===== config.mk =====
export PLATFORM = asap7
export DESIGN_NAME = uart_tx_flat
export DESIGN_NICKNAME = d
export VERILOG_FILES = /design/src/rtl/uart_pkg.sv /design/src/rtl/uart_tx_if.sv /design/src/rtl/uart_baud_gen.sv /design/src/rtl/uart_tx.sv /design/src/flat_wrapper.sv
export SDC_FILE = /design/constraint.sdc
export NUM_CORES = 1
export LEC_CHECK = 0
export ABC_AREA = 1
export BUFFER_PORTS_ARGS = -buffer_cell BUFx2_ASAP7_75t_R
export CAP_MARGIN = 20
export CORE_UTILIZATION = 44
export CORNER = WC
export CTS_BUF_LIST = BUFx8_ASAP7_75t_R
export CTS_CLUSTER_SIZE = 24
export DETAILED_ROUTE_END_ITERATION = 16
export PLACE_DENSITY = 0.65
export SETUP_SLACK_MARGIN = 40.0
export SKIP_CTS_REPAIR_TIMING = 1
export SLEW_MARGIN = 10
export SYNTH_ARGS = -nofsm -noshare
export SYNTH_HDL_FRONTEND = slang
export SYNTH_SLANG_ARGS = --single-unit

===== constraint.sdc =====
# times in ps, capacitances in fF
create_clock -name clk -period 885 [get_ports clk]
set_input_delay 44.25 -clock clk [delete_from_list [all_inputs] [get_ports clk]]
set_output_delay 44.25 -clock clk [all_outputs]
set_load 0.5 [all_outputs]

===== src/rtl/uart_pkg.sv =====
// uart_pkg: shared UART types and constants for the transmit and receive paths
package uart_pkg;
    typedef enum logic [2:0] {IDLE, START, DATA, PARITY, STOP} uart_tx_state_t;
    localparam int OVERSAMPLE = 16;
    localparam int DATA_BITS  = 8;
endpackage


===== src/rtl/uart_tx_if.sv =====
// uart_tx_if: valid/ready byte handshake into the UART transmitter
interface uart_tx_if;
    logic [7:0] tx_data;
    logic       tx_valid;
    logic       tx_ready;
    modport master (output tx_data, tx_valid, input tx_ready);
    modport slave  (input tx_data, tx_valid, output tx_ready);
endinterface


===== src/rtl/uart_baud_gen.sv =====
// uart_baud_gen: oversampling tick every max(dvsr,1) clocks, synchronous clear
module uart_baud_gen #(
    parameter int DVSR_W = 11
) (
    input  logic              clk,
    input  logic              rst,
    input  logic              clear,
    input  logic [DVSR_W-1:0] dvsr,
    output logic              tick,
    output logic              tick_nxt
);
    logic [DVSR_W-1:0] cnt_q, cnt_d, lim;
    always_comb begin
        lim      = (dvsr == '0) ? '0 : dvsr - 1'b1;
        tick     = cnt_q >= lim;
        cnt_d    = (clear || tick) ? '0 : cnt_q + 1'b1;
        // lets the owner register outputs that must line up with the next tick
        tick_nxt = cnt_d >= lim;
    end
    always_ff @(posedge clk or negedge rst) begin
        if (!rst) cnt_q <= '0;
        else      cnt_q <= cnt_d;
    end
endmodule


===== src/rtl/uart_tx.sv =====
// uart_tx: 8N1/8N2 serialiser with valid/ready input and one-cycle tx_done pulse
// UART_TX_PARITY_EN adds an even-parity bit between the data and stop bits
module uart_tx
    import uart_pkg::*;
#(
    parameter int DVSR_W    = 11,
    parameter int STOP_BITS = 1
) (
    input  logic              clk,
    input  logic              rst,
    input  logic [DVSR_W-1:0] dvsr,
    uart_tx_if.slave          tx,
    output logic              serial_out,
    output logic              tx_busy,
    output logic              tx_done
);
    uart_tx_state_t    state_q, state_d;
    logic [7:0]        shreg_q, shreg_d;
    logic [3:0]        s_q, s_d;
    logic [2:0]        n_q, n_d;
    logic [DVSR_W-1:0] dvsr_q, dvsr_d;
    logic              out_q, out_d, busy_q, busy_d, done_q, done_d;
    logic              tick, tick_nxt, accept, bnd;
`ifdef UART_TX_PARITY_EN
    logic              par_q, par_d;
`endif
    assign accept      = tx.tx_valid && (state_q == IDLE);
    assign bnd         = tick && (s_q == 4'(OVERSAMPLE - 1));
    assign tx.tx_ready = ~busy_q;
    assign serial_out  = out_q;
    assign tx_busy     = busy_q;
    assign tx_done     = done_q;
    uart_baud_gen #(.DVSR_W(DVSR_W)) u_baud (
        .clk(clk), .rst(rst), .clear(accept), .dvsr(dvsr_q), .tick(tick), .tick_nxt(tick_nxt)
    );
    always_comb begin
        state_d = state_q;
        shreg_d = shreg_q;
        n_d     = n_q;
        dvsr_d  = dvsr_q;
        s_d     = (state_q != IDLE && tick) ? s_q + 4'd1 : s_q;
`ifdef UART_TX_PARITY_EN
        par_d   = par_q;
`endif
        case (state_q)
            IDLE: if (accept) begin
                state_d = START;
                shreg_d = tx.tx_data;
                dvsr_d  = dvsr;
                s_d     = '0;
                n_d     = '0;
`ifdef UART_TX_PARITY_EN
                par_d   = ^tx.tx_data;
`endif
            end
            START: if (bnd) state_d = DATA;
            DATA: if (bnd) begin
                shreg_d = shreg_q >> 1;
                n_d     = n_q + 3'd1;
`ifdef UART_TX_PARITY_EN
                if (n_q == 3'(DATA_BITS - 1)) state_d = PARITY;
`else
                if (n_q == 3'(DATA_BITS - 1)) state_d = STOP;
`endif
            end
`ifdef UART_TX_PARITY_EN
            PARITY: if (bnd) state_d = STOP;
`endif
            STOP: if (bnd) begin
                n_d = n_q + 3'd1;
                if (n_q == 3'(STOP_BITS - 1)) begin
                    state_d = IDLE;
                    n_d     = '0;
                end
            end
            default: state_d = IDLE;
        endcase
`ifdef UART_TX_PARITY_EN
        out_d  = (state_d == START) ? 1'b0 : (state_d == DATA) ? shreg_d[0] : (state_d == PARITY) ? par_q : 1'b1;
`else
        out_d  = (state_d == START) ? 1'b0 : (state_d == DATA) ? shreg_d[0] : 1'b1;
`endif
        busy_d = state_d != IDLE;
        // registered pulse: raised one edge early so it covers the final tick of the last stop bit
        done_d = (state_d == STOP) && (s_d == 4'(OVERSAMPLE - 1)) && (n_d == 3'(STOP_BITS - 1)) && tick_nxt;
    end
    always_ff @(posedge clk or negedge rst) begin
        if (!rst) begin
            state_q <= IDLE;
            shreg_q <= '0;
            s_q     <= '0;
            n_q     <= '0;
            dvsr_q  <= '0;
            out_q   <= 1'b1;
            busy_q  <= 1'b0;
            done_q  <= 1'b0;
`ifdef UART_TX_PARITY_EN
            par_q   <= 1'b0;
`endif
        end else begin
            state_q <= state_d;
            shreg_q <= shreg_d;
            s_q     <= s_d;
            n_q     <= n_d;
            dvsr_q  <= dvsr_d;
            out_q   <= out_d;
            busy_q  <= busy_d;
            done_q  <= done_d;
`ifdef UART_TX_PARITY_EN
            par_q   <= par_d;
`endif
        end
    end
endmodule


===== src/flat_wrapper.sv =====
// flat-port wrapper written by rule: the top's interface ports become plain ports
module uart_tx_flat import uart_pkg::*;
#(
    parameter int DVSR_W    = 11,
    parameter int STOP_BITS = 1
)
  (clk, rst, dvsr, serial_out, tx_busy, tx_done, tx_tx_data, tx_tx_valid, tx_tx_ready);
  uart_tx_if tx_i ();
  input  logic clk;
  input  logic rst;
  input  logic [DVSR_W-1:0] dvsr;
  output logic serial_out;
  output logic tx_busy;
  output logic tx_done;
  input wire logic [$bits(tx_i.tx_data)-1:0] tx_tx_data;
  input wire logic [$bits(tx_i.tx_valid)-1:0] tx_tx_valid;
  output wire logic [$bits(tx_i.tx_ready)-1:0] tx_tx_ready;
  assign tx_i.tx_data = tx_tx_data;
  assign tx_i.tx_valid = tx_tx_valid;
  assign tx_tx_ready = tx_i.tx_ready;
  uart_tx #(.DVSR_W(DVSR_W), .STOP_BITS(STOP_BITS)) u_core (.clk(clk), .rst(rst), .dvsr(dvsr), .tx(tx_i), .serial_out(serial_out), .tx_busy(tx_busy), .tx_done(tx_done));
endmodule

# ---- After elaboration in Yosys (flattened, before gate mapping)
# Cells that the tools add are included.
dict set report totals {
  word_cells 66
  rom_bits 0
  mem_bits_rw 0
  regBits 43
  latch_bits 0
  n_memories 0
  in_bits 22
  output_inout_bits 4
}
dict set report op_classes {
  n_div 0
  eq_ne 11
  n_bitwise 1
  n_reduce_logical 16
  magnitude_cmp 2
  shifts 0
  multipliers 0
  addsub 4
  mux 22
}
# operator count
set ops {}
lappend ops {{3-bit 2-to-1 mux} 10}
lappend ops {{11-bit greater-or-equal comparator} 2}
lappend ops {{11-bit 2-to-1 mux} 2}
lappend ops {{8-bit 2-to-1 mux} 2}
lappend ops {{8-bit one-hot mux with 2 select lines} 1}
lappend ops {{4-bit 2-to-1 mux} 3}
lappend ops {{3-bit one-hot mux with 4 select lines} 1}
lappend ops {{11-bit by 1-bit adder with 11-bit output, second input constant} 1}
lappend ops {{11-bit zero test} 1}
lappend ops {{11-bit by 1-bit subtractor with 11-bit output, second input constant} 1}
lappend ops {{3-bit equality test, second input constant} 3}
lappend ops {{3-bit zero test} 3}
lappend ops {{3-bit one-hot mux with 3 select lines} 1}
lappend ops {{4-bit equality test, second input constant} 2}
lappend ops {{3-bit by 1-bit equality test with 1-bit output, second input constant} 2}
lappend ops {{3-bit by 2-bit equality test with 1-bit output, second input constant} 2}
lappend ops {{1-bit logical AND} 6}
lappend ops {{3-bit nonzero test} 2}
lappend ops {{4-bit by 1-bit adder with 4-bit output, second input constant} 1}
lappend ops {{3-bit by 1-bit adder with 3-bit output, second input constant} 1}
lappend ops {{3-bit AND reduction} 1}
lappend ops {{1-bit 2-to-1 mux} 2}
lappend ops {{2-bit by 1-bit inequality test with 1-bit output, second input constant} 1}
lappend ops {{2-bit inequality test, second input constant} 1}
lappend ops {{4 further kinds} 4}

# ---- Longest topological paths before layout
# Gate-level depths: netlist of run 1.
dict set report depth {
  ltp_word 11
  ltp_mapped 18
}

# ---- Cells and area by module
# From an unflattened synthesis of run 1, not the netlist that was laid out.
dict set report hier_totals {
  hier_cells 440
  hier_area_um2 54.223
}
# mod area_per_inst_um2 n_inst cells_per_inst seq_area_each_um2
set modules_own_cells {}
lappend modules_own_cells {uart_baud_gen 28.577 1 251 4.170}
lappend modules_own_cells {uart_tx 25.646 1 189 12.131}

# ---- Worst setup path before layout of run 1
# Ideal clock, no wire load.
dict set report synth_path {
  path_type {register -> register}
  start {register u_core.dvsr_q[0]}
  end {register u_core.done_q, in the netlist u_core.tx_done}
  synth_period_minus_slack_ps 753.5
  required_time_ps 870.2
  stages_incl_launch_ff 17
  t_arrival_ps 738.7
  setup_slack_ps 131.5
  path_buffers 2
  path_cell_list {DFFASRHQNx1 -> NAND2x2 -> NOR2x2 -> NAND3x1 -> BUFx6f -> OAI21x1 -> XOR2x2 -> NAND2x1 -> OAI21x1 -> AOI21x1 -> NAND3x2 -> BUFx6f -> NOR3x1 -> NOR2x1 -> NOR2x1 -> NAND3x1 -> NOR3x2}
}
dict set report synth_via {
  elab_chain_cells 11
  elab_cells_between_ends 25
  cone_classes {add/sub (1); order compare (2); eq/ne (2); mux (12); reduce/logical (8)}
}
# element line_no
set synth_rtl {}
lappend synth_rtl {{start: declaration} uart_tx.sv:21} ;# logic [DVSR_W-1:0] dvsr_q, dvsr_d;
lappend synth_rtl {{start signal: assignment} uart_tx.sv:105} ;# dvsr_q <= dvsr_d;
lappend synth_rtl {{11-bit by 1-bit subtractor with 11-bit output or 11-bit zero test (tied branches)} uart_baud_gen.sv:14} ;# lim = (dvsr == '0) ? '0 : dvsr - 1'b1;
lappend synth_rtl {{11-bit 2-to-1 mux *} uart_baud_gen.sv:14}
lappend synth_rtl {{parallel branches: the longest is 8 deep, another holds 11-bit greater-or-equal comparator} -}
lappend synth_rtl {{1-bit logical AND *} uart_tx.sv:85} ;# done_d = (state_d == STOP) && (s_d == 4'(OVERSAMPLE - 1)) && (n_d == 3'(STOP_BITS - 1)) && tick_nxt;
lappend synth_rtl {{net u_core.done_d} uart_tx.sv:22} ;# logic out_q, out_d, busy_q, busy_d, done_q, done_d;
lappend synth_rtl {{end signal: assignment} uart_tx.sv:108} ;# done_q <= done_d;
lappend synth_rtl {{end: declaration} uart_tx.sv:22}
# Mark *: on every way through the listed nets, which the timed path passes.
# A chain may end at the register's enable or synchronous reset.

# ---- Final worst setup path of run 1
dict set report layout_path {
  start {register u_core.dvsr_q[1]}
  end {register u_core.done_q, in the netlist u_core.tx_done}
}
# The elaborated chain is that of the path after synthesis.

==> results of run 1 <==
-- cell families after synthesis --
family	synth area share [%]
DFF	30.22
and+or+nand+nor	34.71
adders and majority gates	0.4866
xor gates and xnor gates	6.272
buffers and inverters	8.651
other	0.08110
AOI/OAI and AO/OA	19.57
-- metal layers --
layer / wire (µm) / GRT usage (%)
M2: 377 / 16.37
M3: 510 / 16.00
M4: 58 / 1.619
M5: 19 / 1.549
M6: 0 / 0
M7: 0 / 0
-- worst min-delay path by stage --
stage | to | from | slack (ps) | cells after the start
finish | u_core.u_baud.cnt_q[8] | rst | -0.005 | 1
global route | u_core.dvsr_q[5] | dvsr[5] | 0.7 | 2
CTS | u_core.dvsr_q[5] | dvsr[5] | 3 | 2
detailed placement | u_core.dvsr_q[5] | dvsr[5] | 81 | 2
global placement | u_core.dvsr_q[5] | dvsr[5] | 81 | 2
floorplan | u_core.serial_out | rst | 1 | 0
-- Yosys cell counts, types with 7 or more instances --
cell | count | area, µm²
NAND2x1 | 45 | 3.937
NAND2x2 | 7 | 1.021
AO21x1 | 22 | 1.925
NOR3x1 | 11 | 1.764
BUFx2 | 8 | 0.5832
NOR2x1 | 52 | 4.549
DFFASRHQNx1 | 43 | 16.30
INVx1 | 78 | 3.412
AND2x2 | 27 | 2.362
OAI21x1 | 31 | 3.616
AND3x1 | 16 | 1.400
AOI21x1 | 30 | 3.499
NAND3x1 | 7 | 1.123
XOR2x2 | 18 | 2.887
-- state kept, by name, indices dropped and copies added (netlist names) --
signal               cells
u_core.u_baud.cnt_q     11
u_core.tx_done           1
u_core.s_q               4
u_core.dvsr_q           11
u_core.n_q               3
u_core.tx_busy           1
u_core.serial_out        1
u_core.shreg_q           8
u_core.state_q           3
-- cell type report --
type / count / area [µm²]
Clock buffer: 5 / 0.8748
Clock inverter: 3 / 0.1895
Fill cell: 658 / 57.72
Inverter: 82 / 3.645
Multi-Input combinational cell: 299 / 33.04
Sequential cell: 43 / 16.30
Tap cell: 80 / 2.333
Tie cell: 43 / 1.881
Timing Repair Buffer: 38 / 2.989
-- per-stage QoR --
stage               setup slack (ps)  cells  total power (µW)
detailed placement             32.54    580             234.9
CTS                            28.66    588             266.9
global placement               39.79    580             233.3
finish                         75.36    593             268.4
floorplan                      131.5    478             214.7
global route                   39.89    593             281.5
-- worst max-delay path, stage by stage (launching register included) --
cell and delay (ps):
DFFASRHQNx1 115, NAND2x2 49, NOR2x2 34, BUFx2 56
NAND2x2 54, OAI21x1 38, XOR2x2 69, INVx2 19
OAI21x1 21, NOR2x2 35, AOI21x1 49, NAND2x1 47
NOR2x2 50, AOI21x1 29, NOR2x1 23, NAND2x1 17
NOR2x1 23, NAND2x1 27, NOR3x2 18
-- power breakdown --
group | switching [µW] | total (µW) | internal [µW]
registers | 11.2 | 60.8 | 49.5
logic | 102 | 176 | 73.4
clock network | 15.6 | 31.5 | 15.9
==> out/results.ini, run 1 <==
[run_status]
status = finished with violations
violations = hold timing

[setup_path]
crit_start = u_core.dvsr_q[1]
path_max_fanout = 8
rrSetupSlack_ps = 75
reg2regPathDepth = 18
critPathLaunchType = register
end_kind = register
r2r-start = u_core.dvsr_q[1]
cp-endpoint = u_core.tx_done
r2r-end = u_core.tx_done
crit_required_ps = 925
path_class = reg2reg
arrival_ps = 849

[global_routing]
track_usage_pct = 7.348
grt_pass1_vias = 3612
grt_pass1_wl_mm = 1.599
overflow = 0
grt_max_degree = 27

[detailed_routing]
vias_per_cell = 6.179
drtIter0Drc = 37
wl_per_cell_um = 1.629
drc_errors = 0
vias = 3664
drt-total-wl_um = 966
drt-pass1-iter-count = 5
postRouteAntennaNets = 0

[yosys]
ys_seq_area_share_pct = 30.22
ys_ff_latch = 43
synth_cell_types = 29
synth_area_per_cell_um2 = 0.1237
yosysWarnings = 1
syn-instance-count = 436
synthFlopType = DFFASRHQNx1
synth_area_um2 = 53.93
ys_async_sr_fraction_pct = 100.0

[flow_run]
cap_violations = 0

[clock_network]
cts_sinks = 43
numCtsBuffers = 5
cts_buffer_depth = 2
htreeDepth = 2
path_clk_slew_ps = 27
clk_latency_ps = 70
cts_root_buffer = BUFx8
tritoncts = built

[finish]
postLayoutCellArea_um2 = 61.25
nNetsFinal = 534
synthToLayoutAreaGrowth_pct = 13.57
antenna_cells = 0
drive_above_1_share_pct = 23.98
final_common_cell = INVx1
finalCoreUtilization_pct = 51.48
final_cell_mix = INVx1 (79), NOR2x1 (51), NAND2x1 (44)

[power]
ir_worst_vdd_v = 0.002599
p_per_area_nw_per_um2 = 4382
p_leak_uw = 0.6117

[floorplan]
io_pins = 26
dieArea_um2 = 170.9
fp.dieH_um = 13.07
rows = 40
initial_utilization_pct = 45.33
core_area_um2 = 119.0
die_x_um = 13.07

[hold_path]
hold_path_class = in2async

[placed_design]
dp_hpwl_um = 795.1
io_buffer_count = 25
place_area_um2 = 59.63
place.gp.congestion = 0.5859

[timing]
setup_tns_ps = 0
worst_pin_slew_ps = 182.9
hold_slack_ps = -0.005287
setup_viol = 0
hold_violations = 1
max_freq_mhz = 1235
rsz0062_at_grt = no
finalCritPeriodShare_pct = 91.48
skew_ps = 4.616
slew_violations = 0
relSlewSlack_pct = 42.85
fin_crit_ps = 809.6

No activity file was read; power rests on OpenSTA's default activity.
==> run 2, diff against run 1 <==
--- a/config.mk
+++ b/config.mk
@@ -8,12 +8,12 @@
 export ABC_AREA = 1
 export BUFFER_PORTS_ARGS = -buffer_cell BUFx2_ASAP7_75t_R
 export CAP_MARGIN = 20
-export CORE_UTILIZATION = 44
+export CORE_UTILIZATION = 49
 export CORNER = WC
 export CTS_BUF_LIST = BUFx8_ASAP7_75t_R
 export CTS_CLUSTER_SIZE = 24
 export DETAILED_ROUTE_END_ITERATION = 16
-export PLACE_DENSITY = 0.65
+export PLACE_DENSITY = 0.71
 export SETUP_SLACK_MARGIN = 40.0
 export SKIP_CTS_REPAIR_TIMING = 1
 export SLEW_MARGIN = 10
==> out/results.ini, run 2 (synthesis gave the netlist of run 1 again) <==
[timing]
fin_crit_ps = 804.9  ; -4.692 ps
slew_violations = 0  ; unchanged
rsz0062_at_grt = no
max_freq_mhz = 1242  ; +0.58%
skew_ps = 3.880  ; -0.7361 ps
worst_pin_slew_ps = 191.8  ; +8.913 ps
timing.final.ws_setup_ps = 80.05  ; +4.692 ps
setup_viol = 0  ; unchanged
relSlewSlack_pct = 40.07  ; -2.8 points
setup_tns_ps = 0  ; unchanged
finalCritPeriodShare_pct = 90.95  ; -0.53 points
hold_violations = 0  ; -1

[clock_network]
htreeDepth = 2  ; unchanged
clk_latency_ps = 70  ; about the same
cts_root_buffer = BUFx8
cts_sinks = 43  ; unchanged
cts_buffer_depth = 2  ; unchanged
tritoncts = built
path_clk_slew_ps = 26  ; about the same
numCtsBuffers = 5  ; unchanged

[floorplan]
rows = 38  ; -5.0%
io_pins = 26  ; unchanged
dieArea_um2 = 156.0  ; -8.7%
initial_utilization_pct = 50.44  ; +5.1 points
die_x_um = 12.49  ; -4.4%
core_area_um2 = 106.9  ; -10%
fp.dieH_um = 12.49  ; -4.4%

[global_routing]
track_usage_pct = 8.030  ; +0.68 points
grt_max_degree = 29  ; +7.4%
grt_pass1_wl_mm = 1.586  ; -0.81%
grt_pass1_vias = 3531  ; -2.2%
overflow = 0  ; unchanged

[setup_path]
path_max_fanout = 13  ; +5
r2r-start = u_core.dvsr_q[0]
end_kind = register
crit_start = u_core.dvsr_q[0]
arrival_ps = 870  ; +21 ps
r2r-end = u_core.tx_done
critPathLaunchType = register
rrSetupSlack_ps = 80  ; +5 ps
crit_required_ps = 950  ; +26 ps
reg2regPathDepth = 16  ; -2
cp-endpoint = u_core.tx_done
path_class = reg2reg

[power]
power.total_uw = 264.3  ; -1.5%
switchingPower_uw = 128.1  ; -0.73%
p_clk_share_pct = 12.4  ; +0.6 points
power_frac_comb_pct = 64.7  ; -0.9 points
swShare_pct = 48.46  ; +0.39 points
intPower_uw = 135.6  ; -2.3%
ir_worst_vdd_v = 0.002655  ; +2.1%
p_leak_uw = 0.5976  ; -2.3%
p_per_area_nw_per_um2 = 4357  ; -0.58%
p_seq_share_pct = 22.9  ; +0.3 points

[detailed_routing]
drt-total-wl_um = 936  ; -3.1%
drt-pass1-iter-count = 4  ; -1
postRouteAntennaNets = 0  ; unchanged
vias = 3570  ; -2.6%
drc_errors = 0  ; unchanged
vias_per_cell = 6.123  ; -0.89%
drtIter0Drc = 52  ; +41%
wl_per_cell_um = 1.605  ; -1.4%

[placed_design]
place_area_um2 = 59.30  ; -0.56%
dp_hpwl_um = 781.1  ; -1.8%
place_ws_ps = 20.57  ; -11.98 ps
place.gp.congestion = 0.5748  ; -1.9%
io_buffer_count = 25  ; unchanged

[finish]
fill_cells = 574  ; -13%
final_common_cell = INVx1
synthToLayoutAreaGrowth_pct = 12.49
postLayoutCellArea_um2 = 60.67  ; -0.95%
antenna_cells = 0  ; unchanged
drive_above_1_share_pct = 23.27  ; -0.70 points
reg_top3 = u_core.dvsr_q (11), u_core.u_baud.cnt_q (11), u_core.shreg_q (8)
nNetsFinal = 528  ; -1.1%
final_cell_mix = INVx1 (78), NOR2x1 (51), NAND2x1 (45)

[hold_path]
hold_path_class = in2reg

[flow_run]
cap_violations = 0  ; unchanged

[run_status]
status = complete, no violations

run 2: cell types whose count changed in the layout (fill, tap and decap cells not counted):
| cell | delta |
|---|---|
| NAND3x1 | -1 |
| NAND2x1 | +1 |
| BUFx2 | -4 |
| INVx5 | +1 |
| NAND2x2 | -1 |
| NAND3x2 | +1 |
| INVx4 | -1 |
| BUFx6f | -2 |
| INVx1 | -1 |
| INVx3 | +1 |
run 2: metrics by stage:
step / cells / util (%) / hold slack (ps)
6_report: 583 / 56.74 / 2.846
4_1_cts: 582 / 56.49 / -15.96
5_1_grt: 583 / 56.74 / 0.7456
3_5_place_dp: 574 / 55.45 / 66.19
3_3_place_gp: 574 / 55.45 / 65.92
2_1_floorplan: 478 / - / 1.408
run 2: worst min-delay path by stage:
stage          startpoint                     end  slack [ps]  cells after the start
2_1_floorplan         rst       u_core.serial_out           1                      0
3_3_place_gp          rst  u_core.u_baud.cnt_q[9]          66                      1
3_5_place_dp          rst  u_core.u_baud.cnt_q[9]          66                      1
4_1_cts               rst  u_core.u_baud.cnt_q[9]         -16                      1
5_1_grt           dvsr[5]        u_core.dvsr_q[5]         0.7                      2
6_report          dvsr[5]        u_core.dvsr_q[5]           3                      2
run 2: final cells by class:
class / instances / area (µm²) / share of cell area, %
Tie cell: 43 / 1.881 / 3.100
Sequential cell: 43 / 16.30 / 26.87
Inverter: 82 / 3.645 / 6.008
Clock inverter: 3 / 0.2333 / 0.3845
Timing Repair Buffer: 32 / 2.406 / 3.965
Tap cell: 76 / 2.216 / 3.653
Multi-Input combinational cell: 299 / 33.11 / 54.58
Clock buffer: 5 / 0.8748 / 1.442
run 2: worst max-delay path, stage by stage, from the launching register on:
cell and delay, ps:
DFFASRHQNx1 125, NAND2x2 58, NOR2x2 59, NAND2x2 62, OAI21x1 38, XOR2x2 60
INVx2 20, OAI21x1 29, NOR2x2 31, AOI21x1 40, NAND3x2 55, BUFx6f 62
NOR2x2 24, XOR2x2 51, NOR2x1 19, NAND3x1 30, NOR3x2 29
run 2: routing by layer:
layer / track usage (%) / vias to the layer above / wire, µm
M7: 0 / - / 0
M6: 0 / 0 / 0
M5: 2.220 / 0 / 21
M4: 1.675 / 22 / 52
M3: 17.40 / 128 / 503
M2: 17.59 / 1960 / 358
M1: - / 1460 / -
run 2: power by group through the flow:
stage                     clock (µW)  combinational [µW]  sequential (µW)
after global placement             0                 169             61.2
after floorplan                    0                 154             60.5
after global routing            34.6                 180             61.5
after CTS                       33.4                 171             60.7
after detailed placement           0                 170             61.5
final                           32.8                 171             60.6
==> run 3, diff against run 2 <==
--- a/config.mk
+++ b/config.mk
@@ -8,12 +8,11 @@
 export ABC_AREA = 1
 export BUFFER_PORTS_ARGS = -buffer_cell BUFx2_ASAP7_75t_R
 export CAP_MARGIN = 20
-export CORE_UTILIZATION = 49
+export CORE_UTILIZATION = 50
 export CORNER = WC
 export CTS_BUF_LIST = BUFx8_ASAP7_75t_R
-export CTS_CLUSTER_SIZE = 24
 export DETAILED_ROUTE_END_ITERATION = 16
-export PLACE_DENSITY = 0.71
+export PLACE_DENSITY = 0.72
 export SETUP_SLACK_MARGIN = 40.0
 export SKIP_CTS_REPAIR_TIMING = 1
 export SLEW_MARGIN = 10
==> out/results.ini, run 3 (synthesis gave the netlist of run 1 again) <==
[timing]
rsz0062_at_grt = no
max_freq_mhz = 1258  ; +1.2%
relSlewSlack_pct = 45.38  ; +5.3 points
finalCritPeriodShare_pct = 89.84  ; -1.1 points
hold_violations = 0  ; unchanged
setup_tns_ps = 0  ; unchanged
slew_violations = 0  ; unchanged
setup_viol = 0  ; unchanged
worst_pin_slew_ps = 174.8  ; -17.00 ps
timing.final.ws_setup_ps = 89.95  ; +9.899 ps
skew_ps = 4.509  ; +0.6292 ps
fin_crit_ps = 795.0  ; -9.899 ps

[finish]
antenna_cells = 0  ; unchanged
synthToLayoutAreaGrowth_pct = 12.84
reg_top3 = u_core.dvsr_q (11), u_core.u_baud.cnt_q (11), u_core.shreg_q (8)
drive_above_1_share_pct = 23.58  ; +0.30 points
register_area_um2 = 16.30  ; unchanged
multi_input_area_um2 = 33.11  ; unchanged
finalCoreUtilization_pct = 57.51  ; +0.77 points
final_cell_mix = INVx1 (78), NOR2x1 (51), NAND2x1 (45)
final_common_cell = INVx1
fill_cells = 582  ; +1.4%
nNetsFinal = 530  ; +0.38%

[setup_path]
path_max_fanout = 8  ; -5
path_buf_inv = 2  ; unchanged
crit_required_ps = 925  ; -25 ps
cpLargestDelayFamily = simple AND/OR/NAND/NOR gates
slowest_stage = DFFASRHQNx1
critPathMostFrequentCell = NAND2x1
end_kind = register
critPathLaunchType = register
arrival_ps = 835  ; -35 ps
crit_path_cell_trace = NAND2x1 > NOR2x2 > NAND2x2 > OAI21x1 > XOR2x2 > INVx2 > OAI21x1 > NOR2x2 > AOI21x1 > NAND3x2 > BUFx3 > NOR3x1 > NOR2x1 > NAND2x1 > NOR2x1 > NAND2x1 > NOR3x2
path_class = reg2reg
max_stage_delay_ps = 109  ; -16 ps

[power]
p_per_area_nw_per_um2 = 4381  ; +0.54%
p_leak_uw = 0.6029  ; +0.88%
ir_worst_vdd_v = 0.002268  ; -15%

[run_status]
status = complete, no violations

[clock_network]
tritoncts = built
cts_buffer_depth = 2  ; unchanged
htreeDepth = 2  ; unchanged
cts_sinks = 43  ; unchanged
clk_latency_ps = 70  ; about the same
cts_root_buffer = BUFx8
path_clk_slew_ps = 27  ; about the same
numCtsBuffers = 5  ; unchanged

[global_routing]
grt_max_degree = 26  ; -10%
grt_pass1_vias = 3514  ; -0.48%
track_usage_pct = 7.920  ; -0.11 points
grt_pass1_wl_mm = 1.582  ; -0.25%
overflow = 0  ; unchanged

[placed_design]
place_ws_ps = 25.89  ; +5.324 ps
dp_hpwl_um = 772.1  ; -1.2%
io_buffer_count = 25  ; unchanged
place.gp.congestion = 0.5589  ; -2.8%

[detailed_routing]
postRouteAntennaNets = 0  ; unchanged
drc_errors = 0  ; unchanged
wl_per_cell_um = 1.586  ; -1.2%
routed-wl-m3_um = 497  ; -1.2%
drt-total-wl_um = 928  ; -0.85%
vias_per_cell = 6.132  ; +0.13%
wl_m4_um = 63  ; +21%
drt-pass1-iter-count = 4  ; unchanged
drtIter0Drc = 50  ; -3.8%
wl_m2_um = 350  ; -2.2%
vias = 3587  ; +0.48%

[hold_path]
hold_path_class = in2async

[floorplan]
dieArea_um2 = 153.4  ; -1.7%
rows = 38  ; unchanged
fp.dieH_um = 12.39  ; -0.85%
initial_utilization_pct = 50.96  ; +0.53 points
io_pins = 26  ; unchanged
die_x_um = 12.39  ; -0.85%
core_area_um2 = 105.8  ; -1.0%

[flow_run]
cap_violations = 0  ; unchanged

-- run 3: cell types whose count changed in the layout (fill, tap and decap cells not counted), sizes merged --
cell	previous run	this run
BUF	37	39
-- run 3: path summary, 6_finish.rpt --
| kind | from | to | slack [ps] | cells past startpoint |
|---|---|---|---|---|
| min reg2reg | u_core.shreg_q[7] | u_core.shreg_q[7] | 101 | 2 |
| max | u_core.dvsr_q[2] | u_core.tx_done | 90 | 17 |
| max reg2reg | u_core.dvsr_q[2] | u_core.tx_done | 90 | 17 |
| max in group asynchronous | rst | u_core.s_q[0] | 729 | 2 |
| min | rst | u_core.u_baud.cnt_q[3] | 3 | 1 |
| min in group clk | dvsr[1] | u_core.dvsr_q[1] | 4 | 2 |
-- run 3: final cells by class --
| cell class | count | area share (%) |
|---|---|---|
| multi-input cells | 299 | 54.41 |
| flip-flops and latches | 43 | 26.78 |
| clock buffers | 5 | 1.437 |
| repair buffers | 34 | 4.169 |
| tie cells | 43 | 3.091 |
| clock inverters | 3 | 0.4792 |
| well taps | 76 | 3.642 |
| inverters | 82 | 5.989 |
-- run 3: power by group --
| part | internal (µW) | total (µW) | switching (µW) | leakage (µW) |
|---|---|---|---|---|
| Combinational | 70.6 | 172 | 101 | 0.490 |
| Sequential | 49.4 | 60.4 | 10.9 | 0.0913 |
| Clock | 16.7 | 33.9 | 17.2 | 0.0215 |
| Total | 137 | 267 | 129 | 0.603 |
-- run 3: metal layers --
layer / up-vias / global-route usage [%] / part of all wire, %
M7: - / 0 / 0
M6: 0 / 0 / 0
M5: 0 / 1.524 / 1.8
M4: 24 / 1.684 / 6.8
M3: 125 / 17.30 / 54
M2: 1975 / 17.89 / 38
M1: 1463 / - / -
-- run 3: per-stage QoR --
step | cells | area (µm²) | hold WS, ps | power [µW]
6_report | 585 | 60.86 | 3.400 | 266.6
3_3_place_gp | 576 | 59.41 | 80.38 | 231.6
4_1_cts | 584 | 60.58 | 2.958 | 267.5
3_5_place_dp | 576 | 59.41 | 81.59 | 233.0
2_1_floorplan | 478 | 55.77 | 1.408 | 214.7
5_1_grt | 585 | 60.86 | 3.016 | 279.3
